$ cat src/rtl/spram_pkg.sv
// Shared constants and state type for the SPRAM stream reader.
package spram_pkg;

  localparam int SPRAM_WORDS = 32768;
  localparam int ADDR_W      = $clog2(SPRAM_WORDS);
  localparam int DATA_W      = 32;
  localparam int BANK_BIT    = 14;

  typedef enum logic [1:0] {
    IDLE,
    RUN,
    DRAIN,
    DONE
  } state_e;

endpackage

$ cat src/rtl/spram_stream_reader_fifo.sv
// Synchronous FIFO between the SPRAM read port and the output stream.
module stream_fifo #(
  parameter int DEPTH = 4,
  parameter int WIDTH = 33
) (
  input  logic                     clk,
  input  logic                     resetn,
  input  logic                     flush,
  input  logic                     push,
  input  logic [WIDTH-1:0]         push_data,
  input  logic                     pop,
  output logic [WIDTH-1:0]         pop_data,
  output logic [$clog2(DEPTH):0]   count,
  output logic                     empty
);

  localparam int PTR_W = $clog2(DEPTH);
  localparam int CNT_W = PTR_W + 1;

  logic [WIDTH-1:0] mem [DEPTH];
  logic [PTR_W-1:0] wr_ptr;
  logic [PTR_W-1:0] rd_ptr;
  logic             full;
  logic             do_push;
  logic             do_pop;

  assign empty    = (count == '0);
  assign full     = (count == CNT_W'(DEPTH));
  assign do_push  = push && !full;
  assign do_pop   = pop && !empty;
  assign pop_data = mem[rd_ptr];

  always_ff @(posedge clk) begin
    if (!resetn || flush) begin
      wr_ptr <= '0;
      rd_ptr <= '0;
      count  <= '0;
    end else begin
      if (do_push) wr_ptr <= wr_ptr + 1'b1;
      if (do_pop)  rd_ptr <= rd_ptr + 1'b1;
      if (do_push && !do_pop)      count <= count + 1'b1;
      else if (!do_push && do_pop) count <= count - 1'b1;
    end
  end

  // NOTE: storage has no reset; the pointers and count alone decide what is valid.
  always_ff @(posedge clk) begin
    if (do_push) mem[wr_ptr] <= push_data;
  end

endmodule

$ cat src/rtl/spram_stream_reader.sv
// Read engine: fetches a run of SPRAM words through an arbitrated port and
// streams them out on a valid/ready interface.
module spram_stream_reader
  import spram_pkg::*;
#(
  parameter int ADDR_W     = spram_pkg::ADDR_W,
  parameter int LEN_W      = 16,
  parameter int FIFO_DEPTH = 4
) (
  input  logic              clk,
  input  logic              resetn,
  input  logic              start,
  input  logic              abort,
  input  logic [ADDR_W-1:0] base_addr,
  input  logic [LEN_W-1:0]  length,
  output logic              busy,
  output logic              done,
  output logic              ram_req,
  input  logic              ram_gnt,
  output logic              ram_select,
  output logic [3:0]        ram_wen,
  output logic [ADDR_W-1:0] ram_addr,
  input  logic [DATA_W-1:0] ram_rdata,
  output logic              m_valid,
  input  logic              m_ready,
  output logic [DATA_W-1:0] m_data,
  output logic              m_last
);

  localparam int CNT_W = $clog2(FIFO_DEPTH) + 1;

  state_e            state_q;
  state_e            state_d;
  logic [ADDR_W-1:0] addr_q;
  logic [ADDR_W-1:0] hold_q;
  logic [LEN_W-1:0]  remaining_q;
  logic              inflight_q;
  logic              inflight_last_q;
  logic [CNT_W-1:0]  fifo_count;
  logic              fifo_empty;
  logic [DATA_W:0]   fifo_out;
  logic              has_space;
  logic              bubble;
  logic              issue;
  logic              last_issue;
  logic              start_accept;
  logic              pop;

  // In-flight reads are counted against FIFO space so no returning word is dropped.
  assign has_space    = (fifo_count + CNT_W'(inflight_q)) < CNT_W'(FIFO_DEPTH);
  // The data cycle still muxes by the previous bank; a bank change must wait it out.
  assign bubble       = inflight_q && (addr_q[BANK_BIT] != hold_q[BANK_BIT]);
  assign issue        = ram_select;
  assign last_issue   = issue && (remaining_q == LEN_W'(1));
  assign start_accept = (state_q == IDLE) && start && !abort;

  // NOTE: non-blocking assignments so every register samples pre-edge values.
  always_ff @(posedge clk) begin
    if (!resetn) state_q <= IDLE;
    else         state_q <= state_d;
  end

  // NOTE: default first so no path through the block leaves state_d unassigned (no latch).
  always_comb begin
    state_d = state_q;
    if (abort) begin
      state_d = IDLE;
    end else begin
      case (state_q)
        IDLE:    if (start) state_d = (length == '0) ? DONE : RUN;
        RUN:     if (last_issue) state_d = DRAIN;
        DRAIN:   if (!inflight_q && fifo_empty) state_d = DONE;
        DONE:    state_d = IDLE;
        default: state_d = IDLE;
      endcase
    end
  end

  always_comb begin
    busy       = (state_q != IDLE);
    done       = (state_q == DONE);
    ram_req    = (state_q == RUN) && has_space && !bubble;
    ram_select = ram_req && ram_gnt && !abort;
  end

  always_ff @(posedge clk) begin
    if (!resetn) begin
      addr_q          <= '0;
      hold_q          <= '0;
      remaining_q     <= '0;
      inflight_q      <= 1'b0;
      inflight_last_q <= 1'b0;
    end else begin
      inflight_q      <= issue;
      inflight_last_q <= last_issue;
      if (start_accept) begin
        addr_q      <= base_addr;
        remaining_q <= length;
      end else if (issue) begin
        addr_q      <= addr_q + 1'b1;
        remaining_q <= remaining_q - 1'b1;
        hold_q      <= addr_q;
      end
    end
  end

  // Outside issue cycles the port shows the last issued address, keeping its bank.
  assign ram_addr = ram_select ? addr_q : hold_q;
  assign ram_wen  = '0;

  stream_fifo #(
    .DEPTH (FIFO_DEPTH),
    .WIDTH (DATA_W + 1)
  ) u_fifo (
    .clk       (clk),
    .resetn    (resetn),
    .flush     (abort),
    .push      (inflight_q),
    .push_data ({inflight_last_q, ram_rdata}),
    .pop       (pop),
    .pop_data  (fifo_out),
    .count     (fifo_count),
    .empty     (fifo_empty)
  );

  assign m_valid = !fifo_empty;
  assign m_data  = fifo_out[DATA_W-1:0];
  assign m_last  = m_valid && fifo_out[DATA_W];
  assign pop     = m_valid && m_ready;

endmodule

$ cat config.mk
export PLATFORM = ihp-sg13g2
export DESIGN_NAME = spram_stream_reader
export DESIGN_NICKNAME = d
export VERILOG_FILES = /design/src/rtl/spram_pkg.sv /design/src/rtl/spram_stream_reader_fifo.sv /design/src/rtl/spram_stream_reader.sv
export SDC_FILE = /design/constraint.sdc
export NUM_CORES = 1
export LEC_CHECK = 0
export ABC_AREA = 1
export BUFFER_PORTS_ARGS = -buffer_cell sg13g2_buf_1
export CAP_MARGIN = 10
export CORE_MARGIN = 20
export CORE_UTILIZATION = 62
export CTS_CLUSTER_SIZE = 8
export DETAILED_ROUTE_END_ITERATION = 12
export PLACE_DENSITY = 0.93
export SLEW_MARGIN = 15
export SYNTH_ARGS = -nofsm -noshare
export SYNTH_HDL_FRONTEND = slang
export SYNTH_HIERARCHICAL = 1
export SYNTH_SLANG_ARGS = --single-unit
$ cat constraint.sdc
create_clock -name clk -period 2.1 [get_ports clk]
set_input_delay 0.42 -clock clk [delete_from_list [all_inputs] [get_ports clk]]
set_output_delay 0.42 -clock clk [all_outputs]
set_load 0.02 [all_outputs]
== Yosys cells after proc, flatten, opt, wreduce, memory -nomap -nowiden ==
Memory sizes are Yosys's and may differ from the RTL's. A register that Yosys moved wholly into a read port is not among the register bits.
Cells that the tools add are included.

* Eq/ne operators: 9
* Add/subtract/negate cells: 7
* Mux-type cells: 16
* Order comparisons: 1
* Reduce and logical (&&, ||, !) cells: 32
* Bitwise logic cells: 1

{| class="wikitable"
|+ Operators by type and width
! cell !! count
|-
| $mux 15 || 3
|-
| $mux 16 || 2
|-
| $eq 16x1->1 const B || 1
|-
| $logic_not 16->1 || 1
|-
| $sub 16x1->16 const B || 1
|-
| $add 15x1->15 const B || 1
|-
| $logic_and 1x1->1 || 15
|-
| $mux 2 || 6
|-
| $logic_not 1->1 || 8
|-
| $pmux 2 s4 || 1
|-
| $mux 3 || 2
|-
| $ne 2x2->1 const B || 3
|-
| $reduce_bool 2->1 || 3
|-
| $add 2x1->2 const B || 2
|-
| $eq 2x2->1 const B || 2
|-
| $add 3x1->3 || 1
|-
| $add 3x1->3 const B || 1
|-
| $eq 3x3->1 const B || 1
|-
| $logic_not 3->1 || 1
|-
| $lt 3x3->1 const B || 1
|-
| $reduce_and 3->1 || 1
|-
| $sub 3x1->3 const B || 1
|-
| $eq 2x1->1 const B || 1
|-
| $logic_not 2->1 || 1
|-
| 5 further kinds || 6
|}

* Logic and storage cells: 76
* Input port bits: 69
* Output and inout port bits: 57
* Memory bits (writable): 132
* Memories kept: 1
* Register bits after elaboration: 57

{| class="wikitable"
|+ Memory list
! name !! depth !! bits a word !! read ports !! clocked after Yosys merged registers in !! wr ports !! line !! source
|-
| u_fifo.mem || 4 || 33 || 1 || 1 || 1 || spram_stream_reader_fifo.sv:20 || <nowiki>logic [WIDTH-1:0] mem [DEPTH];</nowiki>
|}

== Depth between registers and ports, before layout ==
Gate-level depths: netlist of the first run.

* Depth in word-level cells: 9
* Mapped depth: 11
* Depth with buffers taken out: 11

== By module ==
Netlist of the first run, hierarchy kept.

{| class="wikitable"
|+ By module, submodules not included
! module !! area each (sq um) !! cells each !! seq. area each (sq um) !! times used
|-
| stream_fifo || 11663.5 || 709 || 6907.4 || 1
|-
| spram_stream_reader || 5001.7 || 339 || 2449.4 || 1
|}

== Worst setup path before layout of the first run ==
Ideal clock, no wire load.

* Path type: flip-flop to output port
* From: register u_fifo.count[0]
* To: output ram_addr[14]
* Buffers on the path: 1
* Arrival: 1.289 ns
* Stages on the path, launching flop included: 9
* Required time: 1.680 ns
* Slack: 0.391 ns
* Cell sequence: dfrbpq_1 nand3_1 xnor2_1 nor2b_1 nand2_2 inv_1 buf_1 nor2_1 nor2_1

* Longest elaborated chain between the ends: 7

{| class="wikitable"
|+ RTL lines
! element !! line !! source
|-
| from (decl) || spram_stream_reader_fifo.sv:13 || <nowiki>output logic [$clog2(DEPTH):0] count,</nowiki>
|-
| from (signal assigned) || spram_stream_reader_fifo.sv:41 || <nowiki>if (do_push && !do_pop) count <= count + 1'b1;</nowiki>
|-
| from (signal assigned) || spram_stream_reader_fifo.sv:42 || <nowiki>else if (!do_push && do_pop) count <= count - 1'b1;</nowiki>
|-
| $add 3x1->3 || spram_stream_reader.sv:50 || <nowiki>assign has_space = (fifo_count + CNT_W'(inflight_q)) < CNT_W'(FIFO_DEPTH);</nowiki>
|-
| $lt 3x3->1 || spram_stream_reader.sv:50 ||
|-
| $logic_and 1x1->1 (2 in series) || spram_stream_reader.sv:82 || <nowiki>ram_req = (state_q == RUN) && has_space && !bubble;</nowiki>
|-
| via ram_req || spram_stream_reader.sv:18 || <nowiki>output logic ram_req,</nowiki>
|-
| $logic_and 1x1->1 (2 in series) || spram_stream_reader.sv:83 || <nowiki>ram_select = ram_req && ram_gnt && !abort;</nowiki>
|-
| via ram_select || spram_stream_reader.sv:20 || <nowiki>output logic ram_select,</nowiki>
|-
| $mux 15 || -- ||
|-
| to (decl) || spram_stream_reader.sv:22 || <nowiki>output logic [ADDR_W-1:0] ram_addr,</nowiki>
|}

The timed path passes the listed nets, and every way through them passes these cells.

== Worst setup path in the final report of the first run ==
* From: register inflight_q
* To: register hold_q[4]

* Longest elaborated chain between the ends: 7
* Elaborated cells on any way between the ends: 9
* Those cells by class: 1 x add/sub; 1 x order compare; 1 x mux; 6 x reduce/logical

{| class="wikitable"
|+ RTL lines
! element !! line !! source
|-
| from (decl) || spram_stream_reader.sv:37 || <nowiki>logic inflight_q;</nowiki>
|-
| from (signal assigned) || spram_stream_reader.sv:94 || <nowiki>inflight_q <= issue;</nowiki>
|-
| $add 3x1->3 || spram_stream_reader.sv:50 ||
|-
| $lt 3x3->1 || spram_stream_reader.sv:50 ||
|-
| $logic_and 1x1->1 || spram_stream_reader.sv:82 ||
|-
| $logic_and 1x1->1 (*) || spram_stream_reader.sv:82 ||
|-
| $logic_and 1x1->1 (*) (2 in series) || spram_stream_reader.sv:83 ||
|-
| $mux 15 (*) || -- ||
|-
| to (signal assigned) || spram_stream_reader.sv:102 || <nowiki>hold_q <= addr_q;</nowiki>
|-
| to (decl) || spram_stream_reader.sv:35 || <nowiki>logic [ADDR_W-1:0] hold_q;</nowiki>
|}

Mark *: on every way between the ends. The rest lies on a longest branch, timed or not.
A chain may end at the register's enable or synchronous reset.

==> impl_metrics.json, run 1 <==
{
  "status": "complete, but fails checks",
  "failed_checks": "max-fanout violations",
  "grt_start_max_net_pins": 17,
  "grt_overflow": 0,
  "synth_ff_type": "dfrbpq_1",
  "setup_violations": 0,
  "powerDensity_nw_per_um2": 448,
  "worst_pin_slew_ns": 0.362,
  "vias_per_cell": 5.96,
  "p_leak_nw": 497,
  "path_max_fanout": 8,
  "dpl.hpwl_mm": 25.8,
  "fin_crit_sh_pct": 97.1,
  "final-hold-violation-count": 0,
  "clock_sinks": 191,
  "holdPathStages": 3,
  "post-place-ws_ns": 0.231,
  "cp.arrival_ns": 2.30,
  "die_area_um2": 41600,
  "htreeDepth": 5,
  "clk_pin_slew_ns": 0.03,
  "syn_inst": 1048,
  "clk_latency_ns": 0.38,
  "fin_area_um2": 20700,
  "cts-root-buf": "buf_8",
  "synth_warnings": 4,
  "gp_congestion": 0.552,
  "cts_tree": "done",
  "drv_fanout": 1,
  "grt_antenna_before_repair": 0,
  "fin_nets": 1522,
  "period_needed_ns": 2.04,
  "grt_usage_pct": 11.0,
  "diodes": 0,
  "critPathLaunchType": "flop",
  "coreArea_um2": 26000,
  "mostFrequentLayoutCells": "nand2_1, buf_1, tiehi, dfrbpq_1, o21ai_1",
  "cts_buffers": 49,
  "fin_skew_ns": 0.00667,
  "drt_iter0_drc": 677,
  "synth-seq-area-share_pct": 56.1,
  "fillers": 970,
  "fin_cells": 1452,
  "die_h_um": 204,
  "drc": 0,
  "wire_per_inst_um": 24.7,
  "timing.hold.ws_ns": 0.272,
  "port_buffers": 121,
  "n_tap_cell": 0,
  "synth_area_per_cell_um2": 15.9,
  "initial_core_util_pct": 64.1,
  "maxCapViolCount": 0,
  "grt_pass1_wl_mm": 54.5,
  "area_delta_synth_final_pct": 23.9,
  "dp.cells": 1387,
  "grt_pass1_vias": 8306,
  "ir_worst_vdd_uv": 8100,
  "synth_cell_types": 33,
  "ff2ff_path_depth": 20,
  "drive_gt1_share_pct": 6.06,
  "final_common_cell": "nand2_1",
  "postRouteAntennaNets": 0,
  "timing.slew.headroom_pct": 85.5,
  "hp-class": "in2reg",
  "clockBufferDepth": 3,
  "fp-row-count": 42,
  "multi_input_area_um2": 6200,
  "p_total_mw": 9.25,
  "ys_ff_latch": 191,
  "ios": 126,
  "via_count": 8657,
  "die_x_um": 204,
  "seq_area_um2": 9360,
  "cp.required_ns": 2.36,
  "slew_violations": 0,
  "fmax_mhz": 491,
  "totalWireLength_mm": 35.9,
  "setup_slack_ns": 0.0619,
  "crit_type": "reg2reg",
  "drt_pre_antenna_iters": 5,
  "cp-end-kind": "flop",
  "synthesis.area_um2": 16700,
  "place_area_um2": 19000
}
-- area by class of cell --
cell class | instances | share of cell area (%)
tie | 195 | 6.85
inverter | 77 | 2.06
multi-input combinational | 706 | 30.0
clock inverter | 1 | 0.0264
sequential | 191 | 45.3
timing repair buffer | 233 | 8.47
clock buffer | 49 | 7.28
-- registers in the layout (all words and copies together), names as in the netlist, named ones only --
| register | flops |
|---|---|
| u_fifo/mem | 132 |
| u_fifo/wr_ptr | 2 |
| state_q | 2 |
| inflight_q | 1 |
| addr_q | 15 |
| u_fifo/count | 3 |
| hold_q | 15 |
| u_fifo/rd_ptr | 2 |
| inflight_last_q | 1 |
| remaining_q | 16 |
-- worst max-delay path: stages (launching register included) --
cell and delay (ns):
dfrbpq_2 0.20, nand3_1 0.12, xnor2_1 0.15, nor2b_2 0.08, nand2_2 0.08, buf_2 0.11, buf_1 0.09, buf_4 0.10
o21ai_1 0.16, buf_1 0.11, buf_1 0.07, buf_1 0.07, buf_1 0.06, buf_1 0.06, buf_1 0.07, buf_1 0.07
buf_1 0.07, buf_1 0.06, buf_1 0.07, buf_1 0.07, and2_1 0.08
-- repair_timing --
| item | in CTS | in global routing |
|---|---|---|
| setup buffers | 3 | 12 |
| gates resized for setup | 11 | 17 |
| pin swaps | 0 | 4 |
| hold buffers | 0 | 0 |
| endpoints found under the setup margin | 7 | 21 |
-- metal layers --
metal | routed length [um] | GRT usage (%)
Metal5 | 102 | 0
Metal4 | 2490 | 0.635
Metal3 | 14300 | 15.9
Metal2 | 19000 | 29.3
-- where the power goes --
part | switching (mW) | internal, mW | total [mW]
Clock | 1.12 | 2.26 | 3.39
Sequential | 0.0995 | 4.97 | 5.07
Combinational | 0.527 | 0.270 | 0.796
Total | 1.75 | 7.50 | 9.25
-- cells by family (layout without fill, tap and decap cells) --
logic type      count (synthesis)  after routing  share of synthesized area (%)
xor+xnor                       13             13                           1.13
compound gates                330            330                           18.8
flops                         191            191                           56.1
simple gates                  362            362                           17.1
mux                             1              1                          0.109
buf+inv                       148            360                           6.60
other cells                     3            195                          0.131
-- through the flow --
step / setup TNS [ns] / utilization, %
after floorplan: 0 / -
after global placement: 0 / 73.0
after detailed placement: 0 / 73.0
after CTS: -0.0306 / 79.0
after global routing: -0.155 / 79.5
final: 0 / 79.5
-- synthesized netlist by cell type (7+ instances only) --
master,count,area [um^2]
a21oi_1,104,943
a221oi_1,7,102
a22oi_1,48,521
and2_1,13,118
buf_1,42,305
buf_2,17,154
dfrbpq_1,191,9360
inv_1,76,414
nand2_1,248,1800
nand2b_1,9,81.6
nand3_1,18,163
nor2_1,26,189
nor2b_1,15,136
nor3_1,10,90.7
nor4_1,7,76.2
o21ai_1,167,1520
xnor2_1,12,174
-- worst paths after layout --
check / start / end / slack, ns
setup / recovery: inflight_q$_SDFF_PN0_ / hold_q[4]$_SDFFE_PN0N_ / 0.06
hold / removal: ram_rdata[26] / u_fifo/mem[3][26]$_DFFE_PP_ / 0.27
setup reg to reg: inflight_q$_SDFF_PN0_ / hold_q[4]$_SDFFE_PN0N_ / 0.06
hold reg to reg: u_fifo/mem[2][25]$_DFFE_PP_ / u_fifo/mem[2][25]$_DFFE_PP_ / 0.29
No activity file was read; power rests on OpenSTA's default activity.
==> inputs of run 2 (changes only) <==
CORE_UTILIZATION = 45   (was 62)
PLACE_DENSITY = 0.72   (was 0.93)
==> run 2 against run 1 <==
- non-clock buffer count shrank 5
- largest power group unchanged
- clock power about the same
- register-to-register slack better by 0.42 ns
- clock skew is 0.0018 ns higher
- sequential power about the same
- routed wire length down 12%
- the run still ends with max-fanout violations unresolved
- fmax up 3.0%
- combinational power down 3.6%
- global-route usage is 3.2 points lower
==> impl_metrics.json, run 2 (synthesized netlist as in run 1, its figures left out) <==
{
  "seq_area_um2": 9360,
  "fin_crit_sh_pct": 94.3,
  "grt_pass1_wl_mm": 50.8,
  "setup_violations": 0,
  "cts-root-buf": "buf_8",
  "grt_start_max_net_pins": 17,
  "cts_buffers": 49,
  "cp.required_ns": 1.68,
  "timing.slew.headroom_pct": 84.1,
  "fillers": 1996,
  "die_x_um": 232,
  "path_buf_inv": 4,
  "fp-row-count": 50,
  "postRouteAntennaNets": 0,
  "cp-end-kind": "output port",
  "n_tap_cell": 0,
  "fmax_mhz": 505,
  "setup_slack_ns": 0.121,
  "worst_pin_slew_ns": 0.398,
  "gp_congestion": 0.525,
  "clk_pin_slew_ns": 0.03,
  "grt_usage_pct": 7.83,
  "p_total_mw": 9.19,
  "vias_per_cell": 5.43,
  "dpl.hpwl_mm": 24.6,
  "crit_type": "reg2out",
  "port_buffers": 121,
  "crit_path_frequent_cell": "buf_2",
  "totalWireLength_mm": 31.6,
  "max_stage_delay_ns": 0.21,
  "drt_iter0_drc": 361,
  "powerDensity_nw_per_um2": 446,
  "top_register": "u_fifo/mem",
  "htreeDepth": 5,
  "place_area_um2": 19000,
  "timing.hold.ws_ns": 0.269,
  "clockBufferDepth": 3,
  "grt_pass1_vias": 8143,
  "diodes": 0,
  "grt_antenna_before_repair": 0,
  "p_leak_nw": 1100,
  "die_h_um": 232,
  "via_count": 7860,
  "coreArea_um2": 36300,
  "clk_latency_ns": 0.37,
  "status": "complete, but fails checks",
  "initial_core_util_pct": 45.9,
  "final-hold-violation-count": 0,
  "largest_reg_flops": 132,
  "ir_worst_vdd_uv": 25300,
  "final_common_cell": "nand2_1",
  "cts_tree": "done",
  "crit_chain": "inv_1 -> nand2b_1 -> a21oi_1 -> nor2b_2 -> nand2_2 -> buf_2 -> buf_2 -> o21ai_1 -> buf_2",
  "postCtsHoldBufs": 0,
  "mostFrequentLayoutCells": "nand2_1, buf_1, dfrbpq_1, tiehi, o21ai_1",
  "slowest_stage": "dfrbpq_1",
  "clock_sinks": 191,
  "maxCapViolCount": 0,
  "multi_input_area_um2": 6200,
  "drive_gt1_share_pct": 5.11,
  "period_needed_ns": 1.98,
  "crit_family": "buffers and inverters",
  "critPathLaunchType": "flop",
  "fin_nets": 1517,
  "drv_fanout": 1,
  "path_max_fanout": 8,
  "slew_violations": 0,
  "drc": 0,
  "grt_overflow": 0,
  "area_delta_synth_final_pct": 23.5,
  "fin_skew_ns": 0.00846,
  "die_area_um2": 54000,
  "fin_area_um2": 20600,
  "post-place-ws_ns": 0.357,
  "failed_checks": "max-fanout violations",
  "hp-class": "in2reg",
  "drt_pre_antenna_iters": 4,
  "reg_top3": "u_fifo/mem: 132 flops, remaining_q: 16 flops",
  "wire_per_inst_um": 21.8,
  "cp.arrival_ns": 1.56,
  "ios": 126
}
## run 2: routing by layer
layer | wire length [um] | share of wire, % | global-route usage, %
Metal5 | 22 | 0.070 | 0
Metal4 | 632 | 2.0 | 0.0241
Metal3 | 14100 | 45 | 12.6
Metal2 | 16800 | 53 | 19.4
## run 2: final cells by class
| class | count | area share [%] |
|---|---|---|
| inverter | 77 | 2.05 |
| clock inverter | 1 | 0.0264 |
| sequential | 191 | 45.4 |
| clock buffer | 49 | 7.31 |
| tie | 195 | 6.87 |
| timing repair buffer | 228 | 8.20 |
| multi-input combinational | 706 | 30.1 |
## run 2: timing repair
action | CTS | global route
setup endpoints to repair | 0 | 10
setup buffers | 0 | 3
gates resized for setup | 0 | 7
## run 2: worst reg2reg max path, stage by stage, from the launching register on
cell and delay (ns):
dfrbpq_1 0.21, inv_1 0.09, nor3_2 0.17, nand3_1 0.23, nor3_2 0.13, nand3_1 0.20
nor3_2 0.16, nand3_1 0.14, nand2_1 0.05, nor2b_1 0.10, nor2_1 0.03
## run 2: metrics by stage
step	utilization, %	cells	TNS (ns)
global route	56.7	1447	-0.000788
global placement	52.4	1393	0
floorplan	-	1240	0
finish	56.7	1447	0
CTS	56.6	1444	0
detailed placement	52.5	1394	0
## run 2: path summary, 6_finish.rpt
path	slack, ns	start	depth (start not counted)	to
worst max-delay path	0.12	addr_q[14]$_SDFFE_PN0P_	9	ram_addr[12]
worst max register to register	0.48	addr_q[2]$_SDFFE_PN0P_	10	addr_q[14]$_SDFFE_PN0P_
worst min register to register	0.29	u_fifo/mem[0][16]$_DFFE_PP_	2	u_fifo/mem[0][16]$_DFFE_PP_
worst min-delay path	0.27	base_addr[6]	3	addr_q[6]$_SDFFE_PN0P_
## run 2: report_power, final
group	switching, mW	internal [mW]	total (mW)
clock network	1.10	2.26	3.36
registers	0.0889	4.97	5.06
logic	0.499	0.268	0.767
total	1.69	7.50	9.19
==> inputs of run 3 (changes only) <==
CORE_UTILIZATION = 35   (was 45)
PLACE_DENSITY = 0.6   (was 0.72)
==> run 3 against run 2 <==
- the flow still finishes with violations (max-fanout violations)
- first-iteration DRC count fell by 16%
- power rose by 0.39%
- hold slack got worse by 0.014 ns
- fmax rose by 1.2%
- sequential power barely moved
- count of clock-buffer cells in the layout did not move
- final cell count rose by 0.76%
- die area rose by 23%
- largest power group unchanged
==> impl_metrics.json, run 3 (synthesized netlist as in run 1, its figures left out) <==
{
  "cts_tree": "done",
  "holdPathStages": 3,
  "cts-root-buf": "buf_8",
  "setup_violations": 0,
  "critPathLaunchType": "flop",
  "path_buf_inv": 4,
  "diodes": 0,
  "cp-end-kind": "output port",
  "area_delta_synth_final_pct": 24.4,
  "final_common_cell": "nand2_1",
  "die_x_um": 258,
  "drt_pre_antenna_iters": 4,
  "setup_tns_ns": 0,
  "ff2ff_path_depth": 20,
  "clk_pin_slew_ns": 0.03,
  "initial_core_util_pct": 35.5,
  "metal2Wirelength_mm": 17.0,
  "crit_chain": "inv_1 -> nand2_1 -> a21oi_1 -> nor2b_2 -> nand2_2 -> buf_4 -> buf_2 -> o21ai_1 -> buf_2",
  "wire_per_inst_um": 22.4,
  "fin_crit_sh_pct": 93.2,
  "coreArea_um2": 47000,
  "drc": 0,
  "clockBufferDepth": 3,
  "grt_pass1_wl_mm": 51.4,
  "path_max_fanout": 7,
  "ios": 126,
  "fin_skew_ns": 0.0118,
  "mostFrequentLayoutCells": "nand2_1, buf_1, dfrbpq_1, tiehi, o21ai_1",
  "crit_family": "buffers and inverters",
  "crit_path_frequent_cell": "buf_2",
  "port_buffers": 121,
  "worst-path-stages": 9,
  "timing.hold.ws_ns": 0.256,
  "grt_usage_pct": 6.53,
  "failed_checks": "max-fanout violations",
  "maxCapViolCount": 0,
  "largest_reg_flops": 132,
  "p_total_mw": 9.22,
  "fmax_mhz": 511,
  "drv_fanout": 1,
  "worst_pin_slew_ns": 0.458,
  "final_util_pct": 44.2,
  "p_sw_mw": 1.72,
  "powerDensity_nw_per_um2": 445,
  "postRouteAntennaNets": 0,
  "hp-class": "in2reg",
  "power_switching_share_pct": 18.6,
  "slew_violations": 0,
  "timing.slew.headroom_pct": 81.7,
  "pwr-share-seq_pct": 54.8,
  "top_register": "u_fifo/mem",
  "fp-row-count": 57,
  "dpl.hpwl_mm": 25.2,
  "clk_latency_ns": 0.37,
  "grt_overflow": 0,
  "grt_start_max_net_pins": 17,
  "drt_iter0_drc": 302,
  "final-hold-violation-count": 0,
  "ir_worst_vdd_uv": 9450,
  "crit_type": "reg2out",
  "gp_congestion": 0.514,
  "fin_nets": 1528,
  "grt_pass1_vias": 8160,
  "period_needed_ns": 1.96,
  "vias_per_cell": 5.39,
  "n_tap_cell": 0,
  "cp.required_ns": 1.68,
  "reg_top3": "u_fifo/mem: 132 flops, remaining_q: 16 flops",
  "die_area_um2": 66700,
  "cts_buffers": 49,
  "die_h_um": 258,
  "p_comb_share_pct": 8.3,
  "grt_antenna_before_repair": 0,
  "drive_gt1_share_pct": 6.10,
  "wl_metal4_um": 373,
  "rsz0062_at_grt": "yes",
  "route.metal3.wl_mm": 15.2,
  "p_clk_share_pct": 36.9,
  "cp.arrival_ns": 1.54,
  "totalWireLength_mm": 32.6,
  "slowest_stage": "dfrbpq_1",
  "via_count": 7853,
  "max_stage_delay_ns": 0.20,
  "htreeDepth": 5,
  "p_leak_nw": 1750,
  "status": "complete, but fails checks",
  "intPower_mw": 7.50,
  "clock_sinks": 191
}
-- run 3: cell types whose count changed in the layout (fill, tap and decap cells not counted) --
cell	previous run	this run
nor2_1	25	26
inv_4	0	1
inv_2	2	1
buf_4	0	6
nand2_2	5	6
buf_1	218	214
nand2_1	248	247
nor2_2	3	2
buf_2	9	18
-- run 3: per-layer routing --
| layer | track usage, % | vias up | share of wire [%] |
|---|---|---|---|
| Metal3 | 11.2 | 71 | 47 |
| Metal4 | 0 | 0 | 1.1 |
| Metal1 | - | 4301 | - |
| Metal5 | 0 | - | 0 |
| Metal2 | 15.3 | 3481 | 52 |
-- run 3: metrics by stage --
stage,area [um^2],worst slack [ns],cells
2_1_floorplan,18100,0.391,1240
6_report,20700,0.143,1458
4_1_cts,20500,0.00658,1440
3_3_place_gp,19000,0.314,1390
5_1_grt,20700,-0.0188,1458
3_5_place_dp,19000,0.286,1390
-- run 3: path summary, 6_finish.rpt --
check | to | start | slack (ns)
worst min register to register | u_fifo/mem[0][14]$_DFFE_PP_ | u_fifo/mem[0][14]$_DFFE_PP_ | 0.29
worst max register to register | hold_q[6]$_SDFFE_PN0N_ | state_q[1]$_SDFFE_PP0P_ | 0.19
worst max-delay path | ram_addr[13] | state_q[1]$_SDFFE_PP0P_ | 0.14
worst min-delay path | addr_q[10]$_SDFFE_PN0P_ | base_addr[10] | 0.26
-- run 3: final cells by class --
cell class	count	area (um^2)
clock buffers	49	1500
clock inverters	1	5.44
fillers	2869	26200
inverters	77	426
multi-input cells	706	6200
flip-flops and latches	191	9360
tie cells	195	1420
repair buffers	239	1830
-- run 3: power by group through the flow --
stage / combinational [mW] / clock, mW / sequential (mW)
4_1_cts: 0.772 / 3.46 / 5.06
5_1_grt: 0.867 / 3.62 / 5.08
3_5_place_dp: 0.770 / 0 / 5.10
2_1_floorplan: 0.514 / 0 / 5.07
3_3_place_gp: 0.760 / 0 / 5.10
6_report: 0.765 / 3.40 / 5.06
-- run 3: repair_timing --
item / in CTS / in global routing
hold buffers: 0 / 0
pin swaps: 0 / 5
resized for setup: 3 / 21
setup buffers: 0 / 18
setup endpoints to repair: 7 / 21
-- run 3: worst reg2reg max path, delay by kind of cell, from the launching register on --
| kind | cells | stage delay (ns) |
|---|---|---|
| AOI/OAI and AO/OA | 2 | 0.21 |
| buffers and inverters | 14 | 1.00 |
| DFF | 1 | 0.20 |
| and+or+nand+nor | 4 | 0.39 |
